File: src/rtl/reg_bank_pkg.sv
// Shared constants and helpers for the operand register bank and its read pipeline.
package reg_bank_pkg;

    localparam int DEF_DATA_WIDTH = 32;
    localparam int DEF_NUM_REGS   = 4;
    localparam int DEF_PIPE_DEPTH = 2;

    // A single-register bank still needs a one-bit address port.
    function automatic int addr_w(input int n);
        return (n > 1) ? $clog2(n) : 1;
    endfunction

    function automatic logic in_range(input int unsigned addr, input int unsigned n);
        return addr < n;
    endfunction

endpackage

File: src/rtl/reg_bank_pipe_stage.sv
// One valid/data slot of the read pipeline; accepts when empty or when downstream drains.
module pipe_stage
    import reg_bank_pkg::*;
#(
    parameter int DATA_WIDTH = DEF_DATA_WIDTH
) (
    input  logic                  clk,
    input  logic                  reset,
    input  logic                  up_valid,
    input  logic [DATA_WIDTH-1:0] up_data,
    input  logic                  down_accept,
    input  logic                  flush,
    output logic                  up_accept,
    output logic                  v,
    output logic [DATA_WIDTH-1:0] data
);

    assign up_accept = !v || down_accept;

    // Data only moves with a valid token so an idle output keeps its last value.
    always_ff @(posedge clk or posedge reset) begin
        if (reset) begin
            v    <= 1'b0;
            data <= '0;
        end else begin
            if (flush) begin
                v <= 1'b0;
            end else if (up_accept) begin
                v <= up_valid;
            end
            if (up_accept && up_valid && !flush) begin
                data <= up_data;
            end
        end
    end

endmodule

File: src/rtl/reg_bank_pipe.sv
// Addressable operand register bank with write-first read bypass feeding a
// bubble-collapsing read pipeline with valid/ready output and flush.
module reg_bank_pipe
    import reg_bank_pkg::*;
#(
    parameter int DATA_WIDTH = DEF_DATA_WIDTH,
    parameter int NUM_REGS   = DEF_NUM_REGS,
    parameter int PIPE_DEPTH = DEF_PIPE_DEPTH
) (
    input  logic                              clk,
    input  logic                              reset,
    input  logic                              load,
    input  logic [addr_w(NUM_REGS)-1:0]       load_addr,
    input  logic [DATA_WIDTH-1:0]             data_in,
    input  logic                              rd_valid,
    input  logic [addr_w(NUM_REGS)-1:0]       rd_addr,
    output logic                              rd_ready,
    input  logic                              flush,
    output logic [DATA_WIDTH-1:0]             data_out,
    output logic                              out_valid,
    input  logic                              out_ready,
    output logic [$clog2(PIPE_DEPTH+1)-1:0]   occupancy
);

    localparam int OCC_W = $clog2(PIPE_DEPTH + 1);

    logic [DATA_WIDTH-1:0] regs [NUM_REGS];
    logic                  load_ok;
    logic                  rd_ok;
    logic [DATA_WIDTH-1:0] rd_data;

    logic [PIPE_DEPTH-1:0] stg_v;
    logic [DATA_WIDTH-1:0] stg_data [PIPE_DEPTH];

    assign load_ok = in_range(32'(load_addr), NUM_REGS);
    assign rd_ok   = in_range(32'(rd_addr), NUM_REGS);

    always_ff @(posedge clk or posedge reset) begin
        if (reset) begin
            for (int i = 0; i < NUM_REGS; i++) begin
                regs[i] <= '0;
            end
        end else if (load && load_ok) begin
            regs[load_addr] <= data_in;
        end
    end

    // Write-first: a same-cycle write to the read address is visible to the read.
    always_comb begin
        rd_data = '0;
        if (rd_ok) begin
            if (load && (load_addr == rd_addr)) begin
                rd_data = data_in;
            end else begin
                rd_data = regs[rd_addr];
            end
        end
    end

    // Each stage keeps its own accept net so the ready chain is a plain ripple.
    for (genvar i = 0; i < PIPE_DEPTH; i++) begin : g_stage
        logic                  acc;
        logic                  up_v;
        logic [DATA_WIDTH-1:0] up_d;
        logic                  dn_acc;

        if (i == 0) begin : g_first
            assign up_v = rd_valid;
            assign up_d = rd_data;
        end else begin : g_next
            assign up_v = stg_v[i-1];
            assign up_d = stg_data[i-1];
        end

        if (i == PIPE_DEPTH - 1) begin : g_last
            assign dn_acc = out_ready;
        end else begin : g_inner
            assign dn_acc = g_stage[i+1].acc;
        end

        pipe_stage #(
            .DATA_WIDTH (DATA_WIDTH)
        ) u_stage (
            .clk         (clk),
            .reset       (reset),
            .up_valid    (up_v),
            .up_data     (up_d),
            .down_accept (dn_acc),
            .flush       (flush),
            .up_accept   (acc),
            .v           (stg_v[i]),
            .data        (stg_data[i])
        );
    end

    assign rd_ready  = g_stage[0].acc && !flush;
    assign data_out  = stg_data[PIPE_DEPTH-1];
    assign out_valid = stg_v[PIPE_DEPTH-1];

    always_comb begin
        occupancy = '0;
        for (int i = 0; i < PIPE_DEPTH; i++) begin
            occupancy = occupancy + OCC_W'(stg_v[i]);
        end
    end

endmodule

File: config.mk
export PLATFORM = asap7
export DESIGN_NAME = reg_bank_pipe
export DESIGN_NICKNAME = d
export VERILOG_FILES = /design/src/rtl/reg_bank_pkg.sv /design/src/rtl/reg_bank_pipe_stage.sv /design/src/rtl/reg_bank_pipe.sv
export SDC_FILE = /design/constraint.sdc
export NUM_CORES = 1
export LEC_CHECK = 0
export BUFFER_PORTS_ARGS = -buffer_cell BUFx2_ASAP7_75t_R
export CAP_MARGIN = 20
export CELL_PAD_IN_SITES_DETAIL_PLACEMENT = 1
export CELL_PAD_IN_SITES_GLOBAL_PLACEMENT = 1
export CORE_ASPECT_RATIO = 1.75
export CORE_MARGIN = 1.5
export CORE_UTILIZATION = 50
export CORNER = BC
export DETAILED_ROUTE_END_ITERATION = 10
export PLACE_DENSITY = 0.92
export SYNTH_ARGS = -nofsm -noshare
export SYNTH_HDL_FRONTEND = slang
export SYNTH_SLANG_ARGS = --single-unit
File: constraint.sdc
# times in ps, capacitances in fF
create_clock -name clk -period 470 [get_ports clk]
set_input_delay 0 -clock clk [delete_from_list [all_inputs] [get_ports clk]]
set_output_delay 0 -clock clk [all_outputs]
set_load 2 [all_outputs]
# Word level (Yosys, flattened, before mapping)

Index checks and enable logic that the tools add are counted.

Bits in registers: 194
Bits of input ports: 42
Output and inout bits: 36

Add/sub/neg operators: 1
Order comparisons: 3
Equality and inequality tests: 1
Muxes and demuxes: 11
Bitwise operators: 2
Reduce and logical (&&, ||, !) cells: 14

Operators by type and width:

| operator             | number |
|---|---|
| $bwmux W128          | 1 |
| $mux W32             | 4 |
| $bmux W32 S2         | 1 |
| $demux W32 S2        | 1 |
| $logic_and A1 B1 Y1  | 7 |
| $ge A3 B3 Y1 const B | 2 |
| $not A2 Y3           | 2 |
| $mux W1              | 4 |
| $reduce_bool A2 Y1   | 2 |
| $logic_not A1 Y1     | 3 |
| $lt A3 B1 Y1 const B | 1 |
| $add A1 B1 Y2        | 1 |
| $eq A2 B2 Y1         | 1 |
| $logic_or A1 B1 Y1   | 2 |

# Longest topological paths before layout

Gate-level depths: netlist of run 1.

Depth after elaboration: 6
Depth in mapped cells: 6
Gate-level depth less buffers: 4

# By module

From an unflattened synthesis of run 1, not the netlist that was laid out.

Cells, all modules: 1067
Area total of the unflattened synthesis: 154.373 sq um

Modules (own cells, without submodules):

| module        | times used | cells each | area each (sq um) | sequential area each (sq um) |
|---|---|---|---|---|
| reg_bank_pipe | 1          | 767        | 109.904           | 48.522 |
| pipe_stage    | 2          | 150        | 22.234            | 12.510 |

# Worst setup path after synthesis of run 1

Ideal clock, no wire load.

Kind: flip-flop to flip-flop
From: reg g_stage[1].u_stage.v
To: reg g_stage[0].u_stage.data[10]
Setup time: 14.7 ps
Arrival: 154.8 ps
Required time: 455.3 ps
Slack: 300.5 ps
Cell stages (with the launch flop): 6
Buffers on the path: 1
Path through: DFFASRHQNx1 OR3x1 AND3x2 BUFx2 OA21x2 AO22x2

Longest elaborated chain between the ends: 5

RTL lines:

| what                              | line                      | RTL |
|---|---|---|
| start: declaration                | reg_bank_pipe_stage.sv:14 | `output logic v,` |
| start signal: assignment          | reg_bank_pipe_stage.sv:29 | `v <= up_valid;` |
| $logic_not A1 Y1                  | reg_bank_pipe_stage.sv:18 | `assign up_accept = !v \|\| down_accept;` |
| $logic_or A1 B1 Y1 (2 in series)  | reg_bank_pipe_stage.sv:18 |  |
| $logic_and A1 B1 Y1 (2 in series) | reg_bank_pipe_stage.sv:31 | `if (up_accept && up_valid && !flush) begin` |
| end signal: assignment            | reg_bank_pipe_stage.sv:32 | `data <= up_data;` |
| end: declaration                  | reg_bank_pipe_stage.sv:15 | `output logic [DATA_WIDTH-1:0] data` |

Every way passes these cells.
A chain may end at the register's enable or synchronous reset.

# Final worst setup path of run 1

From: reg g_stage[0].u_stage.v
To: reg g_stage[1].u_stage.data[31]

Longest elaborated chain between the ends: 2

RTL lines:

| what                              | line |
|---|---|
| start: declaration                | reg_bank_pipe_stage.sv:14 |
| start signal: assignment          | reg_bank_pipe_stage.sv:29 |
| $logic_and A1 B1 Y1 (2 in series) | reg_bank_pipe_stage.sv:31 |
| end signal: assignment            | reg_bank_pipe_stage.sv:32 |
| end: declaration                  | reg_bank_pipe_stage.sv:15 |

Every way passes these cells.

==> results of run 1 <==
-- how the worst min path moves through the flow --
stage,start,to,slack (ps),cells after the start
finish,data_in[13],regs[109],0.4,6
global route,data_in[13],regs[13],1,6
CTS,data_in[0],regs[32],0.6,5
detailed placement,flush,g_stage[0].u_stage.v,10,2
global placement,flush,g_stage[0].u_stage.v,10,2
floorplan,flush,g_stage[0].u_stage.v,-6,1
-- metal layers --
layer | GRT usage | up-vias | part of all wire
M1 | - | 3757 | -
M5 | 0.0180 | 0 | 0.016
M7 | 0 | - | 0
M4 | 0.0214 | 51 | 0.082
M2 | 0.201 | 5747 | 0.33
M6 | 0 | 0 | 0
M3 | 0.237 | 553 | 0.58
-- logic make-up after synthesis --
family          count (synthesis)  synth area share
compound gates                323             0.252
simple gates                  236             0.145
buf+inv                       207            0.0864
flops                         194             0.512
xor+xnor                        3           0.00355
other cells                     1          0.000305
-- timing repair --
| item | 4_1_cts | 5_1_grt |
|---|---|---|
| endpoints found under the setup margin | 0 | 0 |
| endpoints found under the hold margin | 243 | 3 |
| hold buffers | 177 | 1 |
-- sequential cells by signal (all words and copies together) (netlist names) --
| signal | cells |
|---|---|
| regs | 128 |
| g_stage.u_stage.data | 64 |
| g_stage.u_stage.v | 2 |
-- critical path, cell delays in order, from the launching register on --
cell and delay [ps]:
DFFASRHQNx1 53, INVx1 9, OA211x2 93, NAND2x1 40, OA21x2 21
-- layout by cell type (no fill, tap or decap) --
cell type / instances
BUFx2: 258
OA21x2: 225
NAND2x1: 224
DFFASRHQNx1: 194
TIEHIx1: 194
INVx1: 135
OA211x2: 33
AO221x1: 32
AO22x2: 32
BUFx16f: 17
BUFx8: 6
OR3x2: 4
BUFx12: 4
XNOR2x1: 2
NOR2x1: 2
INVx3: 2
BUFx3: 2
BUFx6f: 2
INVx2: 1
OR3x1: 1
AOI21x1: 1
AND2x4: 1
NAND2x2: 1
NAND3x1: 1
AND3x2: 1
AND2x2: 1
XOR2x2: 1
-- cell type report --
cell class                      instances  area, sq um
Fill cell                            2079          106
Sequential cell                       194         73.5
Multi-Input combinational cell        562         57.7
Timing Repair Buffer                  259         19.3
Tie cell                              194         8.49
Clock buffer                           30         7.41
Inverter                              137         6.04
Tap cell                              164         4.78
Clock inverter                          1       0.0729
-- per-stage QoR --
stage                     worst slack [ps]  hold slack [ps]  std cells  area, sq um
after floorplan                        103            -5.97       1157          152
after global placement                 221             9.56       1331          157
after detailed placement               218             10.0       1332          157
after CTS                              216            0.589       1540          177
after global routing                   202            0.964       1541          177
final                                  208            0.450       1541          177
-- power by group through the flow --
| stage | sequential (mW) | clock [mW] | combinational [mW] |
|---|---|---|---|
| after CTS | 0.790 | 0.683 | 0.490 |
| after floorplan | 0.800 | 0 | 0.371 |
| after global routing | 0.796 | 0.702 | 0.516 |
| after global placement | 0.797 | 0 | 0.433 |
| after detailed placement | 0.799 | 0 | 0.441 |
| final | 0.790 | 0.682 | 0.493 |
==> flow_summary.toml, run 1 <==
[timing]
rsz0062_at_grt = "no"
final_max_slew_viol_count = 0
period_needed_ps = 262
clock.fmax_ghz = 3.81
fin_crit_sh = 0.558
clock_skew_ps = 9.84
tns_ps = 0
hold_viol = 0
slew_headroom = 0.225
tightest_slew_ps = 248
setup_viol = 0

[yosys]
async_flop_share = 1.00
synthTopCellsByCount = "225 x OA21x2, 224 x NAND2x1, 194 x DFFASRHQNx1"
yosysWarnings = 1
synthCells = 964
synth_flop_cell = "DFFASRHQNx1"
yosysSeqAreaShare = 0.512
synth_top_area_cell = "DFFASRHQNx1"
ys_seq_elements = 194
synth_area_leaders = "DFFASRHQNx1 51%, OA21x2 16%, NAND2x1 14%, INVx1 4.1%, AO221x1 3.2%"
synth_most_common_cell = "OA21x2"
syn-mean-instance-area_sq_um = 0.149
synth_top_area_frac = 0.512
yosys.cell_types.count = 24
post_synth_instance_area_sq_um = 144

[pwr]
p_switching_mw = 0.541
switching_share = 0.275
leakage_nw = 85.1
p_comb_frac = 0.251
pwr-share-clk = 0.347
power_density_mw_per_mm2 = 11100
power.internal_mw = 1.42
p_total_mw = 1.96
irDropWorstVdd_mv = 4.73
seq_power_share = 0.402

[global_routing]
grt_usage = 0.0995
grt_start_max_net_pins = 129
overflow = 0
grt_first_pass_wirelength_mm = 5.16
grt_pass1_vias = 10100

[routing]
wl_m3_mm = 1.86
dr.pass1.iters = 4
vias = 10100
wl_m4_microns = 263
drtIter0Drc = 237
ant_nets = 0
drc = 0
vias_per_cell = 6.56
routedWlPerCell_microns = 2.09
wl_m2_mm = 1.05
routed_wl_mm = 3.23

[worst_setup_path]
r2r-start = "g_stage[0].u_stage.v"
r2r_end = "g_stage[1].u_stage.data[31]"
critPathMaxFanout = 64
timing.reg2reg.setup_slack_ps = 208
rr_worst_depth = 4
crit_arrival_ps = 304
start_kind = "flip-flop"
required_ps = 512
crit_end = "g_stage[1].u_stage.data[31]"
crit_type = "reg -> reg"
startpoint = "g_stage[0].u_stage.v"
end_kind = "flip-flop"

[worst_hold_path]
hold_path.class = "in -> reg"

[clock_network]
cts_tree = "done"
cts_sinks = 194
cts_setup_buffers = 0
cts-buffers-inserted = 17
clk_path_buf_depth = 2
cts-root-buf = "BUFx8"
insertion_delay_ps = 64
htreeDepth = 4
cts-resized-gates = 0
clkTransAtPathRegs_ps = 11

[die]
pin_count = 78
dieHeight_microns = 25.4
core_area_sq_um = 283
die_w_microns = 15.8
die_area_sq_um = 402
rows = 82
start_util = 0.507

[layout]
diodes = 0
layout-drive-gt1-share = 0.429
final_core_util = 0.626
layout.nets = 1407
area_growth_pct = 23.5

[run_status]
status = "completed"

[placement]
dp_hpwl_mm = 1.78
gp_congestion = 0.538
io_buffers = 77

[job]
cap_viol_max_count = 0
Power figures use the tool's default switching activity.
==> inputs of run 2 (changes only) <==
ABC_AREA = 1   (was unset)
clock period = 250 ps   (was 470 ps; I/O delays follow)
==> run 2 against run 1 <==
  * Fmax up 17%
  * Non-clock buffer count up 48
  * Setup slack worse by 180 ps
  * Global-route usage up 0.75 points
  * Core utilization up 2.0 points
  * Largest cell class unchanged
==> flow_summary.toml, run 2 <==
[run_status]
status = "completed"

[timing]
hold_viol = 0
period_needed_ps = 224
hold-worst-slack_ps = 2.56
tns_ps = 0
setup_viol = 0
slew_headroom = 0.328
rsz0062_at_grt = "no"
clock_skew_ps = 6.78
fin_crit_sh = 0.894
clock.fmax_ghz = 4.47
final_max_slew_viol_count = 0
tightest_slew_ps = 215

[die]
die_area_sq_um = 412
pin_count = 78
start_util = 0.510
core_area_sq_um = 290
rows = 83
die_w_microns = 16.0
dieHeight_microns = 25.8

[worst_setup_path]
crit_type = "reg -> reg"
critPathMaxFanout = 20
start_kind = "flip-flop"
crit_arrival_ps = 268
required_ps = 295
rr_worst_depth = 8
end_kind = "flip-flop"

[yosys]
synth_top_area_cell = "DFFASRHQNx1"
synth_most_common_cell = "NOR2x1"
synth_top_area_frac = 0.497
synthCells = 997
synth_adder_area_share = 0
synth_area_leaders = "DFFASRHQNx1 50%, NOR2x1 13%, OAI21x1 10%, OA21x2 9.0%, NAND2x1 7.7%"
yosys.cell_types.count = 22
synth_simple_gate_area_frac = 0.240
synth_flop_cell = "DFFASRHQNx1"
synthTopCellsByCount = "225 x NOR2x1, 194 x DFFASRHQNx1, 131 x NAND2x1"
synth_compound_area_frac = 0.211
yosysSeqAreaShare = 0.497
post_synth_instance_area_sq_um = 148
synth_comb_area_leader = "simple AND/OR/NAND/NOR gates"
ys_seq_elements = 194
synth-xor-area-share = 0.00227
async_flop_share = 1.00
syn-mean-instance-area_sq_um = 0.148
yosysWarnings = 1

[clock_network]
cts-root-buf = "BUFx8"
clkTransAtPathRegs_ps = 13
cts_setup_buffers = 0
htreeDepth = 4
insertion_delay_ps = 63
cts_sinks = 194
cts_tree = "done"
clk_path_buf_depth = 2
cts-buffers-inserted = 17

[routing]
vias = 10600
dr.pass1.iters = 2
drtIter0Drc = 221
drc = 0
vias_per_cell = 6.50
routedWlPerCell_microns = 2.18
ant_nets = 0
routed_wl_mm = 3.56

[pwr]
irDropWorstVdd_mv = 8.48
p_total_mw = 3.78
leakage_nw = 92.1
power_density_mw_per_mm2 = 20200

[placement]
gp_congestion = 0.554
placed_cells = 1403
dp_hpwl_mm = 2.21
io_buffers = 77

[layout]
largest_register_ffs = 128
layout.nets = 1493
layout_common_cells = "272 x BUFx2, 225 x NOR2x1, 194 x DFFASRHQNx1, 194 x TIEHIx1, 131 x NAND2x1"
fin_cells = 1630
final_common_cell = "BUFx2"
area_growth_pct = 26.6
n_fill_cell = 2162
layout-drive-gt1-share = 0.353
reg_top3 = "regs: 128 flops, g_stage.u_stage.data: 64 flops, g_stage.u_stage.v: 2 flops"
largest_register = "regs"
diodes = 0

[global_routing]
grt_pass1_vias = 10500
grt_start_max_net_pins = 57
overflow = 0
grt_usage = 0.107
grt_first_pass_wirelength_mm = 5.71

[worst_hold_path]
hold_path.class = "in -> reg"
hold_path_depth = 5

[job]
cap_viol_max_count = 0
## run 2: critical path, cell delays in order (launching register included)
cell         delay, ps
DFFASRHQNx1         53
NOR2x1              19
AND2x2              24
NOR2x2              12
BUFx3               30
OAI21x1             14
BUFx2               17
OAI21x1              8
BUFx2               15
## run 2: through the flow
step                       util  cell area, sq um  setup slack, ps
final                     0.645               187             26.4
after global routing      0.645               187             18.2
after floorplan               -               156             71.4
after detailed placement  0.569               165             45.3
after CTS                 0.645               187             37.7
after global placement    0.569               165             50.4
## run 2: final timing paths
check / from / end / slack [ps]
worst max register to register: g_stage[1].u_stage.v / g_stage[0].u_stage.data[12] / 26
max in group asynchronous: reset / regs[56] / 142
worst max-delay path: g_stage[1].u_stage.v / g_stage[0].u_stage.data[12] / 26
worst min register to register: g_stage[1].u_stage.data[22] / g_stage[1].u_stage.data[22] / 48
worst min-delay path: data_in[3] / regs[99] / 3
min in group asynchronous: reset / regs[127] / 12
## run 2: layer usage
| layer | vias to the layer above | GRT usage | routed length, microns |
|---|---|---|---|
| M1 | 3900 | - | - |
| M2 | 6061 | 0.210 | 1110 |
| M3 | 556 | 0.256 | 2090 |
| M4 | 72 | 0.0219 | 270 |
| M5 | 0 | 0.0261 | 92 |
| M6 | 0 | 0 | 0 |
| M7 | - | 0 | 0 |
## run 2: cells by family (layout without fill, tap and decap cells)
logic type,after synthesis,after routing
compound gates,292,292
xor+xnor,2,2
buf+inv,108,382
flops,194,194
other cells,1,194
simple gates,400,400
## run 2: report_power, final
part	internal, mW	switching [mW]
Sequential	1.31	0.173
Clock	0.859	0.470
Combinational	0.482	0.484
## run 2: area by class of cell
cell class              instances  area [sq um]  share of cell area
tie cells                     194          8.49              0.0453
clock buffers                  28          7.52              0.0401
multi-input cells             694          67.2               0.358
repair buffers                307          23.6               0.126
clock inverters                 4         0.335             0.00179
flip-flops and latches        194          73.5               0.392
inverters                      43          1.97              0.0105
well taps                     166          4.84              0.0258
## run 2: timing repair
item / in CTS / in global routing
hold buffers: 195 / 0
gates resized for setup: 0 / 0
endpoints found under the hold margin: 225 / 0
==> inputs of run 3 (changes only) <==
PLACE_DENSITY = 0.93   (was 0.92)
==> run 3 against run 2 <==
  * Cell area down 1.2%
  * Wire length up 4.0%
  * Worst hold slack worse by 1.4 ps
  * Die area unchanged
  * Global-route usage up 0.33 points
  * Sequential share of layout area up 0.46 points
==> flow_summary.toml, run 3 (same netlist as run 2, synthesis figures left out) <==
[run_status]
status = "completed"

[die]
core_area_sq_um = 290
die_area_sq_um = 412
start_util = 0.510
rows = 83
die_w_microns = 16.0
dieHeight_microns = 25.8
pin_count = 78

[clock_network]
cts-buffers-inserted = 17
clkTransAtPathRegs_ps = 14
insertion_delay_ps = 67
cts_sinks = 194
clk_path_buf_depth = 2
cts-root-buf = "BUFx8"
htreeDepth = 4
cts_tree = "done"

[routing]
drc = 0
wl_m2_mm = 1.18
wl_m3_mm = 2.13
wl_m4_microns = 319
top_layer = "M5"
vias = 10800
routed_wl_mm = 3.70
dr.pass1.iters = 4
drtIter0Drc = 182
ant_nets = 0
vias_per_cell = 6.66
routedWlPerCell_microns = 2.29

[worst_setup_path]
rr_worst_depth = 8
r2r_end = "g_stage[0].u_stage.data[26]"
required_ps = 299
end_kind = "flip-flop"
critPathMaxFanout = 14
crit_arrival_ps = 262
crit_type = "reg -> reg"
timing.reg2reg.setup_slack_ps = 37
start_kind = "flip-flop"
r2r-start = "g_stage[1].u_stage.v"

[global_routing]
grt_pass1_vias = 10600
grt_first_pass_wirelength_mm = 5.85
grt_start_max_net_pins = 64
overflow = 0
grt_usage = 0.110

[layout]
largest_register = "regs"
n_fill_cell = 2138
fin_area_sq_um = 185
largest_register_ffs = 128
layout-drive-gt1-share = 0.347
diodes = 0
reg_top3 = "regs: 128 flops, g_stage.u_stage.data: 64 flops, g_stage.u_stage.v: 2 flops"
layout.nets = 1479
layout_common_cells = "264 x BUFx2, 225 x NOR2x1, 194 x DFFASRHQNx1, 194 x TIEHIx1, 131 x NAND2x1"
final_common_cell = "BUFx2"
area_growth_pct = 25.2

[pwr]
leakage_nw = 89.9
power_density_mw_per_mm2 = 19700
irDropWorstVdd_mv = 9.24

[timing]
period_needed_ps = 213
rsz0062_at_grt = "no"
hold-worst-slack_ps = 1.16
fin_crit_sh = 0.851
clock_skew_ps = 14.0
hold_viol = 0
final_max_slew_viol_count = 0
clock.fmax_ghz = 4.70
slew_headroom = 0.369
setup_viol = 0
tns_ps = 0
tightest_slew_ps = 202

[worst_hold_path]
hold_path.class = "in -> reg"
hold_end = "regs[24]"
min_from = "load_addr[0]"
hold_path_depth = 5

[placement]
dp_hpwl_mm = 2.10
io_buffers = 77
placed_cell_area_sq_um = 165
gp_congestion = 0.547

[job]
cap_viol_max_count = 0
-- run 3: cell count changes in the layout (fill, tap and decap cells not counted), sizes merged --
cell	delta
INV	+9
BUF	-23
-- run 3: what timing repair did --
item                      in CTS  in global routing
resized for setup              0                  0
hold buffers                 185                  2
setup buffers                  0                  0
hold endpoints to repair     224                  2
-- run 3: metrics by stage --
step / instances / util / worst slack (ps) / power [mW]
2_1_floorplan: 1190 / - / 71.4 / 2.19
3_3_place_gp: 1397 / 0.567 / 54.5 / 2.34
3_5_place_dp: 1397 / 0.567 / 52.3 / 2.36
4_1_cts: 1614 / 0.637 / 41.1 / 3.63
5_1_grt: 1616 / 0.638 / 27.9 / 3.75
6_report: 1616 / 0.638 / 37.2 / 3.65
-- run 3: worst max-delay path, stage by stage (launching register included) --
cell and delay [ps]:
DFFASRHQNx1 52, NOR2x1 18, AND2x2 24, NOR2x2 16, BUFx3 30, OAI21x1 12, BUFx2 18, OAI21x1 8
BUFx2 15
-- run 3: layer usage --
layer | track usage | vias up
M7 | 0 | -
M4 | 0.0210 | 65
M1 | - | 3871
M2 | 0.223 | 6168
M3 | 0.261 | 655
M5 | 0.0253 | 0
M6 | 0 | 0
-- run 3: final cells by class --
type,count,area (sq um),area share
Inverter,43,1.97,0.0106
Sequential cell,194,73.5,0.397
Tap cell,166,4.84,0.0261
Timing Repair Buffer,293,22.4,0.121
Multi-Input combinational cell,694,67.2,0.363
Clock inverter,13,1.18,0.00637
Tie cell,194,8.49,0.0458
Clock buffer,19,5.66,0.0305
-- run 3: power breakdown --
group,switching (mW),leakage (nW),total (mW),internal (mW)
Combinational,0.490,59.9,0.966,0.476
Clock,0.515,6.57,1.20,0.682
Sequential,0.173,23.4,1.49,1.31
-- run 3: how the worst max path moves through the flow --
stage,to,slack (ps),from,cells after the start
after floorplan,g_stage[0].u_stage.data[0],71,reset,1
after global placement,g_stage[1].u_stage.data[2],55,g_stage[1].u_stage.v,5
after detailed placement,g_stage[1].u_stage.data[2],52,g_stage[1].u_stage.v,5
after CTS,g_stage[0].u_stage.data[26],41,g_stage[1].u_stage.v,8
after global routing,g_stage[0].u_stage.data[26],28,g_stage[1].u_stage.v,8
final,g_stage[0].u_stage.data[26],37,g_stage[1].u_stage.v,8
